--- src/rtl/minipit_multi.sv ---
// minipit_multi: multi-channel programmable interval timer.
// Each channel is an independent down-counter with its own prescaler,
// one-shot or periodic mode, a sticky pending flag, and a maskable irq.
// Registers are reached through a write-only port:
// wr_addr = {channel, reg}.
//   reg 0 CTRL     {bit2 irq_en, bit1 periodic, bit0 enable}
//   reg 1 RELOAD   WIDTH bits
//   reg 2 PRESCALE PRE_W bits (taken from the LSBs of wr_data, PRE_W <= WIDTH)
//   reg 3 reserved, writes ignored
module minipit_multi #(
  parameter int CHANNELS = 4,
  parameter int WIDTH    = 16,
  parameter int PRE_W    = 8,
  localparam int CH_W    = (CHANNELS > 1) ? $clog2(CHANNELS) : 1,
  localparam int ADDR_W  = CH_W + 2
) (
  input  logic                      clk,
  input  logic                      rst_n,
  input  logic                      wr_en,
  input  logic [ADDR_W-1:0]         wr_addr,
  input  logic [WIDTH-1:0]          wr_data,
  input  logic [CHANNELS-1:0]       irq_ack,
  output logic [CHANNELS-1:0]       irq,
  output logic [CHANNELS-1:0]       expire,
  output logic [CHANNELS-1:0]       running,
  output logic [CHANNELS*WIDTH-1:0] count
);

  logic [CH_W-1:0] wr_ch_s;
  logic [1:0]      wr_reg_s;

  assign wr_ch_s  = wr_addr[ADDR_W-1:2];
  assign wr_reg_s = wr_addr[1:0];

  // Channel indices at or above CHANNELS never match a generated channel,
  // so such writes fall on the floor without any extra decode.
  for (genvar i = 0; i < CHANNELS; i++) begin : g_ch
    logic             running_r,  running_s;
    logic             periodic_r, periodic_s;
    logic             irq_en_r,   irq_en_s;
    logic             pending_r,  pending_s;
    logic             irq_r,      irq_s;
    logic             expire_r,   expire_s;
    logic [WIDTH-1:0] reload_r,   reload_s;
    logic [WIDTH-1:0] count_r,    count_s;
    logic [PRE_W-1:0] prescale_r, prescale_s;
    logic [PRE_W-1:0] act_pre_r,  act_pre_s;
    logic [PRE_W-1:0] pre_cnt_r,  pre_cnt_s;
    logic             wr_hit_s;
    logic             ctrl_wr_s;
    logic             tick_s;

    assign wr_hit_s = wr_en && (wr_ch_s == CH_W'(i));
    // act_pre_r is the prescale value in force for the current prescaler
    // cycle; new PRESCALE writes are picked up only at a wrap or an enable,
    // so a smaller value written mid-cycle cannot make pre_cnt overrun.
    assign tick_s   = running_r && (pre_cnt_r == act_pre_r);

    // Next-state: register writes, enable/disable, prescaler, count, expiry.
    always_comb begin
      periodic_s = periodic_r;
      irq_en_s   = irq_en_r;
      reload_s   = reload_r;
      prescale_s = prescale_r;
      running_s  = running_r;
      count_s    = count_r;
      pre_cnt_s  = pre_cnt_r;
      act_pre_s  = act_pre_r;
      expire_s   = 1'b0;
      ctrl_wr_s  = 1'b0;

      if (wr_hit_s) begin
        case (wr_reg_s)
          2'd0: begin
            ctrl_wr_s  = 1'b1;
            periodic_s = wr_data[1];
            irq_en_s   = wr_data[2];
          end
          2'd1:    reload_s   = wr_data;
          2'd2:    prescale_s = wr_data[PRE_W-1:0];
          default: ctrl_wr_s  = 1'b0;
        endcase
      end else begin
        ctrl_wr_s = 1'b0;
      end

      if (ctrl_wr_s && !wr_data[0]) begin
        // Disable wins over a coincident expiry; count and pre_cnt hold.
        running_s = 1'b0;
      end else if (ctrl_wr_s && !running_r) begin
        // Fresh enable: load the counter and restart the prescaler.
        running_s = 1'b1;
        count_s   = reload_r;
        pre_cnt_s = {PRE_W{1'b0}};
        act_pre_s = prescale_r;
      end else if (tick_s) begin
        pre_cnt_s = {PRE_W{1'b0}};
        act_pre_s = prescale_r;
        if (count_r != {WIDTH{1'b0}}) begin
          count_s = count_r - WIDTH'(1);
        end else begin
          expire_s = 1'b1;
          if (periodic_r) begin
            count_s = reload_r;
          end else begin
            running_s = 1'b0;
          end
        end
      end else if (running_r) begin
        pre_cnt_s = pre_cnt_r + PRE_W'(1);
      end else begin
        running_s = running_r;
      end

      // A new expiry beats an acknowledge arriving in the same cycle.
      pending_s = (pending_r & ~irq_ack[i]) | expire_s;
      irq_s     = pending_s & irq_en_s;
    end

    // Channel state register with asynchronous clear.
    always_ff @(posedge clk or negedge rst_n) begin
      if (!rst_n) begin
        running_r  <= 1'b0;
        periodic_r <= 1'b0;
        irq_en_r   <= 1'b0;
        pending_r  <= 1'b0;
        irq_r      <= 1'b0;
        expire_r   <= 1'b0;
        reload_r   <= {WIDTH{1'b0}};
        count_r    <= {WIDTH{1'b0}};
        prescale_r <= {PRE_W{1'b0}};
        act_pre_r  <= {PRE_W{1'b0}};
        pre_cnt_r  <= {PRE_W{1'b0}};
      end else begin
        running_r  <= running_s;
        periodic_r <= periodic_s;
        irq_en_r   <= irq_en_s;
        pending_r  <= pending_s;
        irq_r      <= irq_s;
        expire_r   <= expire_s;
        reload_r   <= reload_s;
        count_r    <= count_s;
        prescale_r <= prescale_s;
        act_pre_r  <= act_pre_s;
        pre_cnt_r  <= pre_cnt_s;
      end
    end

    assign irq[i]                   = irq_r;
    assign expire[i]                = expire_r;
    assign running[i]               = running_r;
    assign count[i*WIDTH +: WIDTH]  = count_r;
  end

endmodule

--- config.mk ---
export PLATFORM = asap7
export DESIGN_NAME = minipit_multi
export DESIGN_NICKNAME = d
export VERILOG_FILES = /design/src/rtl/minipit_multi.sv
export SDC_FILE = /design/constraint.sdc
export NUM_CORES = 1
export LEC_CHECK = 0
export BUFFER_PORTS_ARGS = -buffer_cell BUFx2_ASAP7_75t_R
export CAP_MARGIN = 20
export CORE_UTILIZATION = 61
export CORNER = TC
export DETAILED_ROUTE_END_ITERATION = 8
export PLACE_DENSITY = 0.85
export SYNTH_ARGS = -nofsm -noshare
export SYNTH_HDL_FRONTEND = slang
export SYNTH_SLANG_ARGS = --single-unit
export TNS_END_PERCENT = 20
--- constraint.sdc ---
# times in ps, capacitances in fF
create_clock -name clk -period 430 [get_ports clk]
set_input_delay 43 -clock clk [delete_from_list [all_inputs] [get_ports clk]]
set_output_delay 43 -clock clk [all_outputs]
set_load 5 [all_outputs]
Yosys cells after proc, flatten, opt, wreduce, memory -nomap -nowiden
Cells that the tools add are included.
{"block": "op_classes", "addsub": 8, "n_eq_ne": 17, "n_mux": 85, "n_bitwise": 20, "reduce_logical": 71}
{"operator": "$mux 16", "n": 16}
{"operator": "$mux 8", "n": 20}
{"operator": "$reduce_bool 16->1", "n": 4}
{"operator": "$sub 16x1->16 const B", "n": 4}
{"operator": "$mux 1", "n": 49}
{"operator": "$reduce_and 2->1", "n": 20}
{"operator": "$reduce_bool 3->1", "n": 12}
{"operator": "$add 8x1->8 const B", "n": 4}
{"operator": "$eq 8x8->1", "n": 4}
{"operator": "$reduce_and 3->1", "n": 8}
{"operator": "$logic_and 1x1->1", "n": 16}
{"operator": "$ne 3x1->1 const B", "n": 4}
{"operator": "$ne 3x3->1 const B", "n": 4}
{"operator": "$and 1x1->1", "n": 8}
{"operator": "$not 1->1", "n": 8}
{"operator": "$reduce_bool 2->1", "n": 4}
{"operator": "$eq 2x2->1 const B", "n": 3}
{"operator": "$logic_not 1->1", "n": 5}
{"operator": "$eq 2x1->1 const B", "n": 2}
{"operator": "$logic_not 2->1", "n": 2}
{"operator": "$or 1x1->1", "n": 4}
{"block": "totals", "reg_bits": 248, "input_bits": 27, "output_inout_bits": 76, "elab_cells": 245}

Logic depth before layout (Yosys ltp)
Gate-level depths: netlist of run 1.
{"block": "depth", "depth_word": 8, "mapped_depth": 11, "mapped_depth_nobuf": 6}

Worst setup path after synthesis of run 1
Ideal clock, no wire load.
{"block": "synth_timing", "kind": "reg-to-reg", "from": "reg g_ch[2].count_r[0]", "to": "reg g_ch[2].count_r[3]", "setup_ps": 27.1, "t_arrival_ps": 311.4, "required_time_ps": 402.9, "slack_ps": 91.4, "stages_incl_launch_ff": 7, "path_buffers": 1, "synth_period_minus_slack_ps": 338.6, "path_cell_list": "DFFASRHQNx1 AND5x1 AND5x1 AOI21x1 BUFx3 OA22x2 OAI22x1"}
{"block": "synth_between", "elab_chain_len": 4, "elab_cells_between_ends": 7, "cone_classes": "add/sub: 1; mux: 3; reduce/logical: 3"}
{"element": "start, declared", "line_no": "45", "text": "logic [WIDTH-1:0] count_r, count_s;"}
{"element": "start signal, assigned", "line_no": "130", "text": "count_r <= {WIDTH{1'b0}};"}
{"element": "start signal, assigned", "line_no": "142", "text": "count_r <= count_s;"}
{"element": "$sub 16x1->16 or $reduce_bool 16->1 (tied branches)", "line_no": "100, 99"}
{"element": "$mux 16", "line_no": "99", "text": "if (count_r != {WIDTH{1'b0}}) begin"}
{"element": "$mux 16", "line_no": "96", "text": "end else if (tick_s) begin"}
{"element": "$mux 16", "line_no": "90", "text": "end else if (ctrl_wr_s && !running_r) begin"}
Parallel ways exist; a longest one is shown, timed or not. The select of a mux whose other input is x is not followed.
A chain may end at the register's enable or synchronous reset.

Worst setup path after layout of run 1
{"block": "layout_timing", "from": "reg g_ch[0].count_r[0]", "to": "reg g_ch[0].count_r[14]"}
{"block": "layout_between", "elab_chain_len": 4, "elab_cells_between_ends": 7, "cone_classes": "add/sub: 1; mux: 3; reduce/logical: 3"}
{"element": "start, declared", "line_no": "45"}
{"element": "start signal, assigned", "line_no": "130"}
{"element": "start signal, assigned", "line_no": "142"}
{"element": "$sub 16x1->16 or $reduce_bool 16->1 (tied branches)", "line_no": "100, 99"}
{"element": "$mux 16", "line_no": "99"}
{"element": "$mux 16", "line_no": "96"}
{"element": "$mux 16", "line_no": "90"}
Parallel ways exist; a longest one is shown, timed or not. The select of a mux whose other input is x is not followed.

==> reports/results.ini, run 1 <==
[timing]
worst_slew_pin_slew_ps=274
maxSlewViolCount=0
period_needed_ps=386
finalCritPeriodShare_pct=89.8
fmax_mhz=2590
number_of_failing_hold_endpoints_at_the_final_stage=0
setup_tns_ps=0
rsz0062_at_grt=false
setup-violations-final=0
worst_clock_skew_ps=7.54
max-slew-margin-rel_pct=14.5

[route]
dr.first_iter.drc_count=466
wirelength_um=4050
vias=13800
average_vias_per_placed_instance=7.66
antenna_left=0
route.detailed.wl_per_inst_um=2.26
post-route-drc-count=0
tritonroute_pass_1_iters=4

[floorplanning]
floorplan.core_area_um2=312
die_x_um=19.8
core.rowCount=65
die_area_um2=392
num_io_pins=103
floorplan.initialDensity_pct=62.0
chip_height_um=19.8

[critical_path]
crit_chain=AND5x1, AND5x2, NAND2x1, OR2x2, NAND2x1, OA22x2
worst-r2r-cell-count=6
reg2reg_slack_ps=44
timing.critical_path.buf_inv=0
worstSetupEndpoint=g_ch[0].count_r[14]$_DFFE_PN0P_
reg2reg_to=g_ch[0].count_r[14]$_DFFE_PN0P_
worstPathMaxFanout=14
cpMaxStageDelayCell=DFFASRHQNx1_ASAP7_75t_R
crit_arrival_ps=468
cp_data_required_time_ps=512
cpPeakStageDelay_ps=74
rr_startpoint=g_ch[0].count_r[0]$_DFFE_PN0P_
critical_path.top_delay_family=simple AND/OR/NAND/NOR gates
worst-path-stages=6
crit_start=g_ch[0].count_r[0]$_DFFE_PN0P_
critical_path_start_type=register
worst_path_most_repeated_cell=NAND2x1_ASAP7_75t_R
worstSetupPathType=reg -> reg
timing.critical_path.to_type=register

[flow_run]
max-cap-violations=0

[logic_synthesis]
synthesis.area_per_instance_um2=0.150
ys_ff_latch=248
ys_async_sr_fraction_pct=100
synthDistinctLibCells=42
post_synth_main_area_contributors=DFFASRHQNx1_ASAP7_75t_R 49%, NAND2x1_ASAP7_75t_R 4.9%, AND3x1_ASAP7_75t_R 4.7%, OA21x2_ASAP7_75t_R 4.6%, AO21x1_ASAP7_75t_R 4.5%
seq_area_frac_synth_pct=48.6
post_synth_inst_count=1285
synth_top_flop_cell=DFFASRHQNx1_ASAP7_75t_R
synth_top_cells_by_count=248 x DFFASRHQNx1_ASAP7_75t_R, 109 x NAND2x1_ASAP7_75t_R, 108 x INVx1_ASAP7_75t_R
synth.largest_area_cell=DFFASRHQNx1_ASAP7_75t_R
ys_warn_count=1
synth_largest_type_area_fraction_pct=48.6
post_synthesis_instance_area_um2=193
synth_most_common_cell=DFFASRHQNx1_ASAP7_75t_R

[status]
status=complete, no violations

[power]
vdd_ir_drop_max_mv=2.81
power_density_mw_per_mm2=9310
p_leak_nw=167

[final_layout]
multi_input_area_um2=87.3
register_area_um2=94.0
syn2layout_area_growth_pct=14.6
drive_gt1_share_pct=27.1
final_layout_fill_cell_count=1515
layout.cells.non_filler=1795
antennaDiodeCount=0
num-nets-final=1671

[clocking]
numClockSinks=248
clock_tree.htree_level_count=1
cts.reportedPaths.clkPinSlew_ps=17
cells_resized_by_post_cts_repair=0
cts_tree=done
tritoncts.num_buffers=29
root_buffer=BUFx4_ASAP7_75t_R
holdBufCountCts=42
cts-root-to-sink-buffers=3
insertion_delay_ps=102
post-cts-setup-buffer-count=0

[placed_design]
dp_hpwl_um=2820
port_buffers=102
numPlacedInstances=1698
final_weighted_congestion_in_routability_driven_placement=0.575

[global_routing]
grt_pass1_wl_um=6350
gr-total-overflow=0
grt_max_degree=67
first_global_vias=12300
grtUsageTotal_pct=12.5

[worst_hold_path]
timing.hold.worst.class=in -> async

-- cell usage in the layout (no fill, tap or decap), types with 3 or more instances in the layout --
| cell | count |
|---|---|
| OR2x2_ASAP7_75t_R | 20 |
| AOI22x1_ASAP7_75t_R | 4 |
| XNOR2x2_ASAP7_75t_R | 27 |
| OA211x2_ASAP7_75t_R | 12 |
| OR4x1_ASAP7_75t_R | 16 |
| OR5x1_ASAP7_75t_R | 4 |
| BUFx2_ASAP7_75t_R | 155 |
| DFFASRHQNx1_ASAP7_75t_R | 248 |
| NOR2x1_ASAP7_75t_R | 66 |
| AOI211x1_ASAP7_75t_R | 3 |
| OA22x2_ASAP7_75t_R | 11 |
| AO21x1_ASAP7_75t_R | 99 |
| AO31x2_ASAP7_75t_R | 3 |
| AOI21x1_ASAP7_75t_R | 49 |
| BUFx10_ASAP7_75t_R | 4 |
| BUFx4_ASAP7_75t_R | 3 |
| OR3x1_ASAP7_75t_R | 18 |
| AND5x1_ASAP7_75t_R | 13 |
| OA21x2_ASAP7_75t_R | 87 |
| NAND3x1_ASAP7_75t_R | 8 |
| BUFx8_ASAP7_75t_R | 33 |
| AO32x1_ASAP7_75t_R | 13 |
| XOR2x2_ASAP7_75t_R | 9 |
| AND2x2_ASAP7_75t_R | 51 |
| BUFx6f_ASAP7_75t_R | 6 |
| INVx1_ASAP7_75t_R | 108 |
| TIEHIx1_ASAP7_75t_R | 248 |
| AND3x1_ASAP7_75t_R | 104 |
| OAI21x1_ASAP7_75t_R | 24 |
| AND4x1_ASAP7_75t_R | 36 |
| NAND2x1_ASAP7_75t_R | 109 |
| BUFx3_ASAP7_75t_R | 17 |
| AO22x1_ASAP7_75t_R | 3 |
| OAI22x1_ASAP7_75t_R | 39 |
-- state kept, by name, summed over array words and instances (netlist names) --
register         flops
g_ch.count_r        64
g_ch.irq_en_r        4
g_ch.periodic_r      4
g_ch.expire_r        4
g_ch.running_r       4
g_ch.reload_r       64
g_ch.pending_r       4
g_ch.irq_r           4
g_ch.act_pre_r      32
g_ch.prescale_r     32
g_ch.pre_cnt_r      32
-- per-stage QoR --
stage	hold WS [ps]	utilization [%]	worst slack [ps]	instance area [um2]	power, mW
2_1_floorplan	21.8	-	91.4	204	1.40
3_3_place_gp	47.9	67.5	22.9	210	1.47
3_5_place_dp	48.2	67.5	15.8	210	1.48
4_1_cts	0.672	71.0	52.2	221	2.06
5_1_grt	2.03	71.0	36.6	221	2.12
6_report	4.90	71.0	43.9	221	2.06
-- worst min-delay path: stages --
cell and delay, ps:
BUFx2_ASAP7_75t_R 13, BUFx2_ASAP7_75t_R 15, BUFx2_ASAP7_75t_R 16, BUFx6f_ASAP7_75t_R 18, BUFx6f_ASAP7_75t_R 32
-- how the worst min path moves through the flow --
stage / from / to / slack [ps] / cells past startpoint
after floorplan: rst_n / g_ch[0].act_pre_r[0]$_DFFE_PN0P_ / 22 / 0
after CTS: rst_n / g_ch[2].prescale_r[5]$_DFFE_PN0P_ / 0.7 / 4
after global placement: rst_n / g_ch[2].count_r[3]$_DFFE_PN0P_ / 48 / 1
after detailed placement: rst_n / g_ch[2].count_r[4]$_DFFE_PN0P_ / 48 / 1
final: rst_n / g_ch[2].act_pre_r[6]$_DFFE_PN0P_ / 5 / 5
after global routing: wr_data[7] / g_ch[2].reload_r[7]$_DFFE_PN0P_ / 2 / 3
-- final cells by class --
class / count / share of cell area, %
multi-input cells: 840 / 39.4
flip-flops and latches: 248 / 42.4
well taps: 130 / 1.71
clock buffers: 49 / 3.41
inverters: 108 / 2.13
clock inverters: 3 / 0.125
repair buffers: 169 / 5.87
tie cells: 248 / 4.90
-- logic make-up after synthesis --
logic type / share of synthesized area (%)
flip-flops: 48.6
buffers and inverters: 6.16
AO/OA/AOI/OAI: 20.3
other: 0.0226
AND/OR/NAND/NOR: 21.8
XOR/XNOR: 2.99
-- report_power, final --
| group | internal, mW | leakage [nW] | total [mW] | switching, mW |
|---|---|---|---|---|
| logic | 0.299 | 111 | 0.529 | 0.229 |
| clock network | 0.332 | 10.4 | 0.576 | 0.244 |
| registers | 0.798 | 45.9 | 0.957 | 0.160 |
-- per-layer routing --
layer / track usage (%) / share of wire (%) / wire [um]
M7: 0 / 0 / 0
M5: 2.15 / 2.9 / 116
M3: 25.9 / 50 / 2040
M6: 0 / 0.049 / 2
M2: 30.5 / 33 / 1320
M4: 2.58 / 14 / 572
Note: power is estimated with default switching activity, not from simulation.
==> run 2: changes to the inputs <==
- BUFFER_PORTS_ARGS: -buffer_cell BUFx2_ASAP7_75t_R -> not set
- CORE_UTILIZATION: 61 -> 64
- DONT_BUFFER_PORTS: not set -> 1
==> run 2 against run 1 <==
Hold slack lost 0.61 ps; design area shrank 1.5%; register-to-register slack lost 3 ps; sequential power is essentially flat; core utilization grew 1.8 points; critical endpoint unchanged; flip-flop and latch count is the same; non-clock buffer count shrank 40; clock-buffer cell count shrank 2; clock power shrank 8.0%; critical path type unchanged; clock skew shrank 0.29 ps; die area shrank 4.2%.
==> reports/results.ini, run 2 (same netlist as run 1, synthesis figures left out) <==
[critical_path]
critical_path_start_type=register
worstSetupPathType=reg -> reg
cp_data_required_time_ps=514  ; +2 ps
reg2reg_to=g_ch[0].count_r[14]$_DFFE_PN0P_
worstPathMaxFanout=14  ; unchanged
crit_arrival_ps=473  ; +5 ps
worst-r2r-cell-count=6  ; unchanged
reg2reg_slack_ps=41  ; -3 ps
rr_startpoint=g_ch[0].count_r[0]$_DFFE_PN0P_
timing.critical_path.to_type=register

[floorplanning]
die_x_um=19.4  ; -2.1%
chip_height_um=19.4  ; -2.1%
die_area_um2=375  ; -4.2%
floorplan.initialDensity_pct=64.5  ; +2.5 points
core.rowCount=64  ; -1.5%
floorplan.core_area_um2=300  ; -3.9%
num_io_pins=103  ; unchanged

[placed_design]
port_buffers=0  ; -100%
final_weighted_congestion_in_routability_driven_placement=0.580  ; +0.87%
dp_hpwl_um=2690  ; -4.6%

[global_routing]
grt_util_m4_pct=2.91  ; +0.33 points
first_global_vias=12000  ; -2.1%
grt_use_m2_pct=31.4  ; +0.91 points
m3_grt_util_pct=27.4  ; +1.5 points
grt_pass1_wl_um=6300  ; -0.80%
grtUsageTotal_pct=13.1  ; +0.63 points
grt_max_degree=249  ; +270%
grt_busiest_layer=M2
gr-total-overflow=0  ; unchanged

[clocking]
cts.reportedPaths.clkPinSlew_ps=16  ; about the same
clock_tree.htree_level_count=1  ; unchanged
root_buffer=BUFx4_ASAP7_75t_R
numClockSinks=248  ; unchanged
post-cts-setup-buffer-count=0  ; unchanged
cts-root-to-sink-buffers=3  ; unchanged
insertion_delay_ps=102  ; about the same
cts_tree=done
tritoncts.num_buffers=29  ; unchanged

[timing]
period_needed_ps=389  ; +2.52 ps
rsz0062_at_grt=false
number_of_failing_hold_endpoints_at_the_final_stage=0  ; unchanged
worst_clock_skew_ps=7.26  ; -0.286 ps
setup_tns_ps=0  ; unchanged
maxSlewViolCount=0  ; unchanged
max-slew-margin-rel_pct=52.9  ; +38 points
setup-violations-final=0  ; unchanged
finalCritPeriodShare_pct=90.4  ; +0.59 points
fmax_mhz=2570  ; -0.65%
worst_slew_pin_slew_ps=151  ; -123 ps

[route]
dr.first_iter.drc_count=416  ; -11%
vias=13800  ; +0.087%
route.detailed.wl_per_inst_um=2.37  ; +4.8%
antenna_left=0  ; unchanged
average_vias_per_placed_instance=7.87  ; +2.7%
tritonroute_pass_1_iters=4  ; unchanged
post-route-drc-count=0  ; unchanged
wirelength_um=4140  ; +2.1%

[worst_hold_path]
timing.hold.worst_path_depth=2
hold_path.startpoint=wr_addr[1]
hold_end=g_ch[3].prescale_r[2]$_DFFE_PN0P_
timing.hold.worst.class=in -> reg

[final_layout]
antennaDiodeCount=0  ; unchanged
drive_gt1_share_pct=25.1  ; -2.0 points
num-nets-final=1631  ; -2.4%
mostFrequentLayoutCells=248 x DFFASRHQNx1_ASAP7_75t_R, 248 x TIEHIx1_ASAP7_75t_R, 113 x BUFx2_ASAP7_75t_R
reg_top3=g_ch.count_r: 64 flops, g_ch.reload_r: 64 flops
syn2layout_area_growth_pct=12.9

[flow_run]
max-cap-violations=0  ; unchanged

[power]
internal_power_component_mw=1.39  ; -2.5%
seq_power_share_pct=47.3  ; +0.9 points
p_switching_mw=0.626  ; -1.1%
sum_of_internal_switching_and_leakage_power_mw=2.02  ; -2.1%
power_density_mw_per_mm2=9260  ; -0.57%
power_switching_share_pct=31.0  ; +0.30 points
pwr-share-comb_pct=26.5  ; +0.9 points
p_leak_nw=161  ; -4.1%
clock_power_share_pct=26.2  ; -1.7 points
vdd_ir_drop_max_mv=3.24  ; +16%

[status]
status=complete, no violations

-- run 2: cell types whose count changed in the layout (fill, tap and decap cells not counted), sizes merged --
| cell | delta |
|---|---|
| INV | -2 |
| BUF | -42 |
-- run 2: layer usage --
metal	share of wire (%)	wire length, um
M5	3.5	144
M6	0	0
M7	0	0
M4	15	615
M3	51	2100
M2	31	1280
-- run 2: timing repair --
action,CTS,global route
endpoints found under the setup margin,0,0
hold endpoints to repair,375,81
hold buffers,92,10
-- run 2: worst max-delay path by stage --
stage	end	cells after the start	from	slack, ps
global route	g_ch[0].count_r[14]$_DFFE_PN0P_	6	g_ch[0].count_r[1]$_DFFE_PN0P_	32
floorplan	g_ch[2].count_r[3]$_DFFE_PN0P_	6	g_ch[2].count_r[0]$_DFFE_PN0P_	91
global placement	g_ch[0].count_r[14]$_DFFE_PN0P_	6	g_ch[0].count_r[0]$_DFFE_PN0P_	58
detailed placement	g_ch[0].count_r[14]$_DFFE_PN0P_	6	g_ch[0].count_r[0]$_DFFE_PN0P_	48
CTS	g_ch[0].count_r[14]$_DFFE_PN0P_	6	g_ch[0].count_r[0]$_DFFE_PN0P_	44
finish	g_ch[0].count_r[14]$_DFFE_PN0P_	6	g_ch[0].count_r[0]$_DFFE_PN0P_	41
-- run 2: power by group through the flow --
stage | Sequential [mW] | Combinational (mW) | Clock [mW]
2_1_floorplan | 0.936 | 0.467 | 0
3_3_place_gp | 0.963 | 0.468 | 0
3_5_place_dp | 0.965 | 0.479 | 0
4_1_cts | 0.954 | 0.524 | 0.528
5_1_grt | 0.964 | 0.557 | 0.549
6_report | 0.955 | 0.535 | 0.530
-- run 2: final cells by class --
cell class | count | area (um2)
Multi-Input combinational cell | 840 | 87.3
Fill cell | 1384 | 81.4
Timing Repair Buffer | 129 | 10.7
Tap cell | 128 | 3.73
Inverter | 108 | 4.72
Clock buffer | 47 | 6.84
Tie cell | 248 | 10.8
Sequential cell | 248 | 94.0
Clock inverter | 1 | 0.0729
-- run 2: through the flow --
step / setup WS, ps / util (%) / hold WS, ps / std cells / area, um2
3_5_place_dp: 48.5 / 67.7 / 27.1 / 1597 / 203
2_1_floorplan: 91.4 / - / 21.8 / 1532 / 204
6_report: 41.4 / 72.8 / 4.29 / 1749 / 218
5_1_grt: 32.3 / 72.8 / 0.454 / 1749 / 218
3_3_place_gp: 58.4 / 67.7 / 30.0 / 1597 / 203
4_1_cts: 44.5 / 72.3 / 0.0437 / 1737 / 217
-- run 2: critical path: stages (launching register included) --
cell and delay (ps):
DFFASRHQNx1_ASAP7_75t_R 74, AND5x1_ASAP7_75t_R 59, AND5x2_ASAP7_75t_R 55, NAND2x1_ASAP7_75t_R 20
OR2x2_ASAP7_75t_R 42, NAND2x1_ASAP7_75t_R 74, OA22x2_ASAP7_75t_R 40
==> run 3: changes to the inputs <==
- PLACE_DENSITY: 0.85 -> 0.91
==> run 3 against run 2 <==
Register-to-register slack better by 3 ps; critical endpoint unchanged; worst setup slack gained 3.0 ps; critical path type unchanged; flip-flop and latch count did not move.
==> reports/results.ini, run 3 (same netlist as run 1, synthesis figures left out) <==
[global_routing]
grt_max_degree=249  ; unchanged
first_global_vias=12100  ; +0.60%
grtUsageTotal_pct=13.5  ; +0.44 points
gr-total-overflow=0  ; unchanged
grt_pass1_wl_um=6510  ; +3.3%

[critical_path]
worstSetupPathType=reg -> reg
critical_path_start_type=register
crit_arrival_ps=469  ; -4 ps
cp_data_required_time_ps=514  ; about the same
worstPathMaxFanout=14  ; unchanged
timing.critical_path.to_type=register

[floorplanning]
core.rowCount=64  ; unchanged
floorplan.core_area_um2=300  ; unchanged
die_area_um2=375  ; unchanged
floorplan.initialDensity_pct=64.5  ; unchanged
die_x_um=19.4  ; unchanged
num_io_pins=103  ; unchanged
chip_height_um=19.4  ; unchanged

[timing]
worst_clock_skew_ps=7.50  ; +0.249 ps
rsz0062_at_grt=false
max-slew-margin-rel_pct=43.5  ; -9.4 points
maxSlewViolCount=0  ; unchanged
setup-violations-final=0  ; unchanged
period_needed_ps=386  ; -2.96 ps
setup_tns_ps=0  ; unchanged
fmax_mhz=2590  ; +0.77%
smallest_setup_slack_after_layout_ps=44.3  ; +2.96 ps
number_of_failing_hold_endpoints_at_the_final_stage=0  ; unchanged
finalCritPeriodShare_pct=89.7  ; -0.69 points
worst_slew_pin_slew_ps=181  ; +30.1 ps

[route]
post-route-drc-count=0  ; unchanged
dr.first_iter.drc_count=466  ; +12%
wirelength_um=4270  ; +3.1%
vias=14000  ; +1.7%
average_vias_per_placed_instance=8.01  ; +1.7%
route.detailed.wl_per_inst_um=2.44  ; +3.1%
antenna_left=0  ; unchanged
tritonroute_pass_1_iters=4  ; unchanged

[flow_run]
max-cap-violations=0  ; unchanged

[final_layout]
drive_gt1_share_pct=25.1  ; unchanged
reg_top3=g_ch.count_r: 64 flops, g_ch.reload_r: 64 flops
layout.cells.non_filler=1749  ; unchanged
syn2layout_area_growth_pct=13.8
antennaDiodeCount=0  ; unchanged
mostFrequentLayoutCells=248 x DFFASRHQNx1_ASAP7_75t_R, 248 x TIEHIx1_ASAP7_75t_R, 109 x NAND2x1_ASAP7_75t_R
num-nets-final=1625  ; -0.37%

[power]
power_density_mw_per_mm2=9670  ; +4.5%
power_switching_share_pct=30.6  ; -0.39 points
p_leak_nw=163  ; +1.8%
seq_power_share_pct=45.0  ; -2.3 points
clock_power_share_pct=29.6  ; +3.4 points
vdd_ir_drop_max_mv=3.51  ; +8.2%
internal_power_component_mw=1.48  ; +5.9%
pwr-share-comb_pct=25.3  ; -1.2 points
sum_of_internal_switching_and_leakage_power_mw=2.13  ; +5.3%
p_switching_mw=0.651  ; +4.0%

[placed_design]
final_weighted_congestion_in_routability_driven_placement=0.590  ; +1.7%
placement.setup.worst_slack_ps=55.5  ; +7.01 ps
dp_hpwl_um=2700  ; +0.57%
port_buffers=0  ; unchanged
numPlacedInstances=1594  ; -0.19%

[clocking]
insertion_delay_ps=103  ; about the same
cts-root-to-sink-buffers=3  ; unchanged
clock_tree.htree_level_count=1  ; unchanged
numClockSinks=248  ; unchanged
cts_tree=done
root_buffer=BUFx4_ASAP7_75t_R
cts.reportedPaths.clkPinSlew_ps=17  ; +2 ps
tritoncts.num_buffers=29  ; unchanged

[status]
status=complete, no violations

[worst_hold_path]
timing.hold.worst.class=in -> reg

## run 3: cell types whose count changed in the layout (fill, tap and decap cells not counted), sizes merged
cell	change
BUF	-5
INV	+5
## run 3: area by class of cell
class                   instances  area (um2)
well taps                     128        3.73
flip-flops and latches        248        94.0
clock inverters                 6       0.437
repair buffers                123        10.6
clock buffers                  48        8.28
multi-input cells             840        87.3
inverters                     108        4.72
fillers                      1242        79.6
tie cells                     248        10.8
## run 3: final timing paths
path / endpoint / start / cells past startpoint / slack (ps)
setup / recovery: g_ch[0].count_r[14]$_DFFE_PN0P_ / g_ch[0].count_r[1]$_DFFE_PN0P_ / 6 / 44
hold / removal: g_ch[3].reload_r[3]$_DFFE_PN0P_ / wr_data[3] / 3 / 3
setup reg to reg: g_ch[0].count_r[14]$_DFFE_PN0P_ / g_ch[0].count_r[1]$_DFFE_PN0P_ / 6 / 44
hold reg to reg: g_ch[2].act_pre_r[0]$_DFFE_PN0P_ / g_ch[2].act_pre_r[0]$_DFFE_PN0P_ / 1 / 58
max in group asynchronous: g_ch[3].reload_r[8]$_DFFE_PN0P_ / rst_n / 8 / 183
min in group asynchronous: g_ch[1].count_r[10]$_DFFE_PN0P_ / rst_n / 6 / 13
## run 3: stage by stage
stage | utilization (%) | instance area (um2) | hold WS (ps)
floorplan | - | 204 | 21.8
global placement | 67.7 | 203 | 30.5
detailed placement | 67.7 | 203 | 29.6
CTS | 72.7 | 218 | 0.811
global route | 73.4 | 220 | 0.578
finish | 73.4 | 220 | 2.99
## run 3: power by group through the flow
stage          logic, mW  clock network, mW  registers (mW)
5_1_grt            0.559              0.652           0.965
3_5_place_dp       0.480                  0           0.965
4_1_cts            0.525              0.626           0.955
2_1_floorplan      0.467                  0           0.936
3_3_place_gp       0.467                  0           0.963
6_report           0.539              0.630           0.958
## run 3: timing repair
action	CTS	global route
hold buffers	88	10
hold endpoints to repair	375	102
setup buffers	0	0
## run 3: critical path, stage by stage, from the launching register on
cell                     delay (ps)
DFFASRHQNx1_ASAP7_75t_R          73
AND5x1_ASAP7_75t_R               59
AND5x2_ASAP7_75t_R               55
NAND2x1_ASAP7_75t_R              20
OR2x2_ASAP7_75t_R                41
NAND2x1_ASAP7_75t_R              74
OA22x2_ASAP7_75t_R               40
## run 3: routing by layer
layer  vias up  track usage (%)  routed length [um]  share of wire, %
M1        4811                -                   -                 -
M3        1506             28.1                2160                51
M2        7518             32.1                1210                28
M7           -                0                   2             0.047
M6           2                0                   0                 0
M4         165             3.38                 739                17
M5           2             2.95                 151               3.5
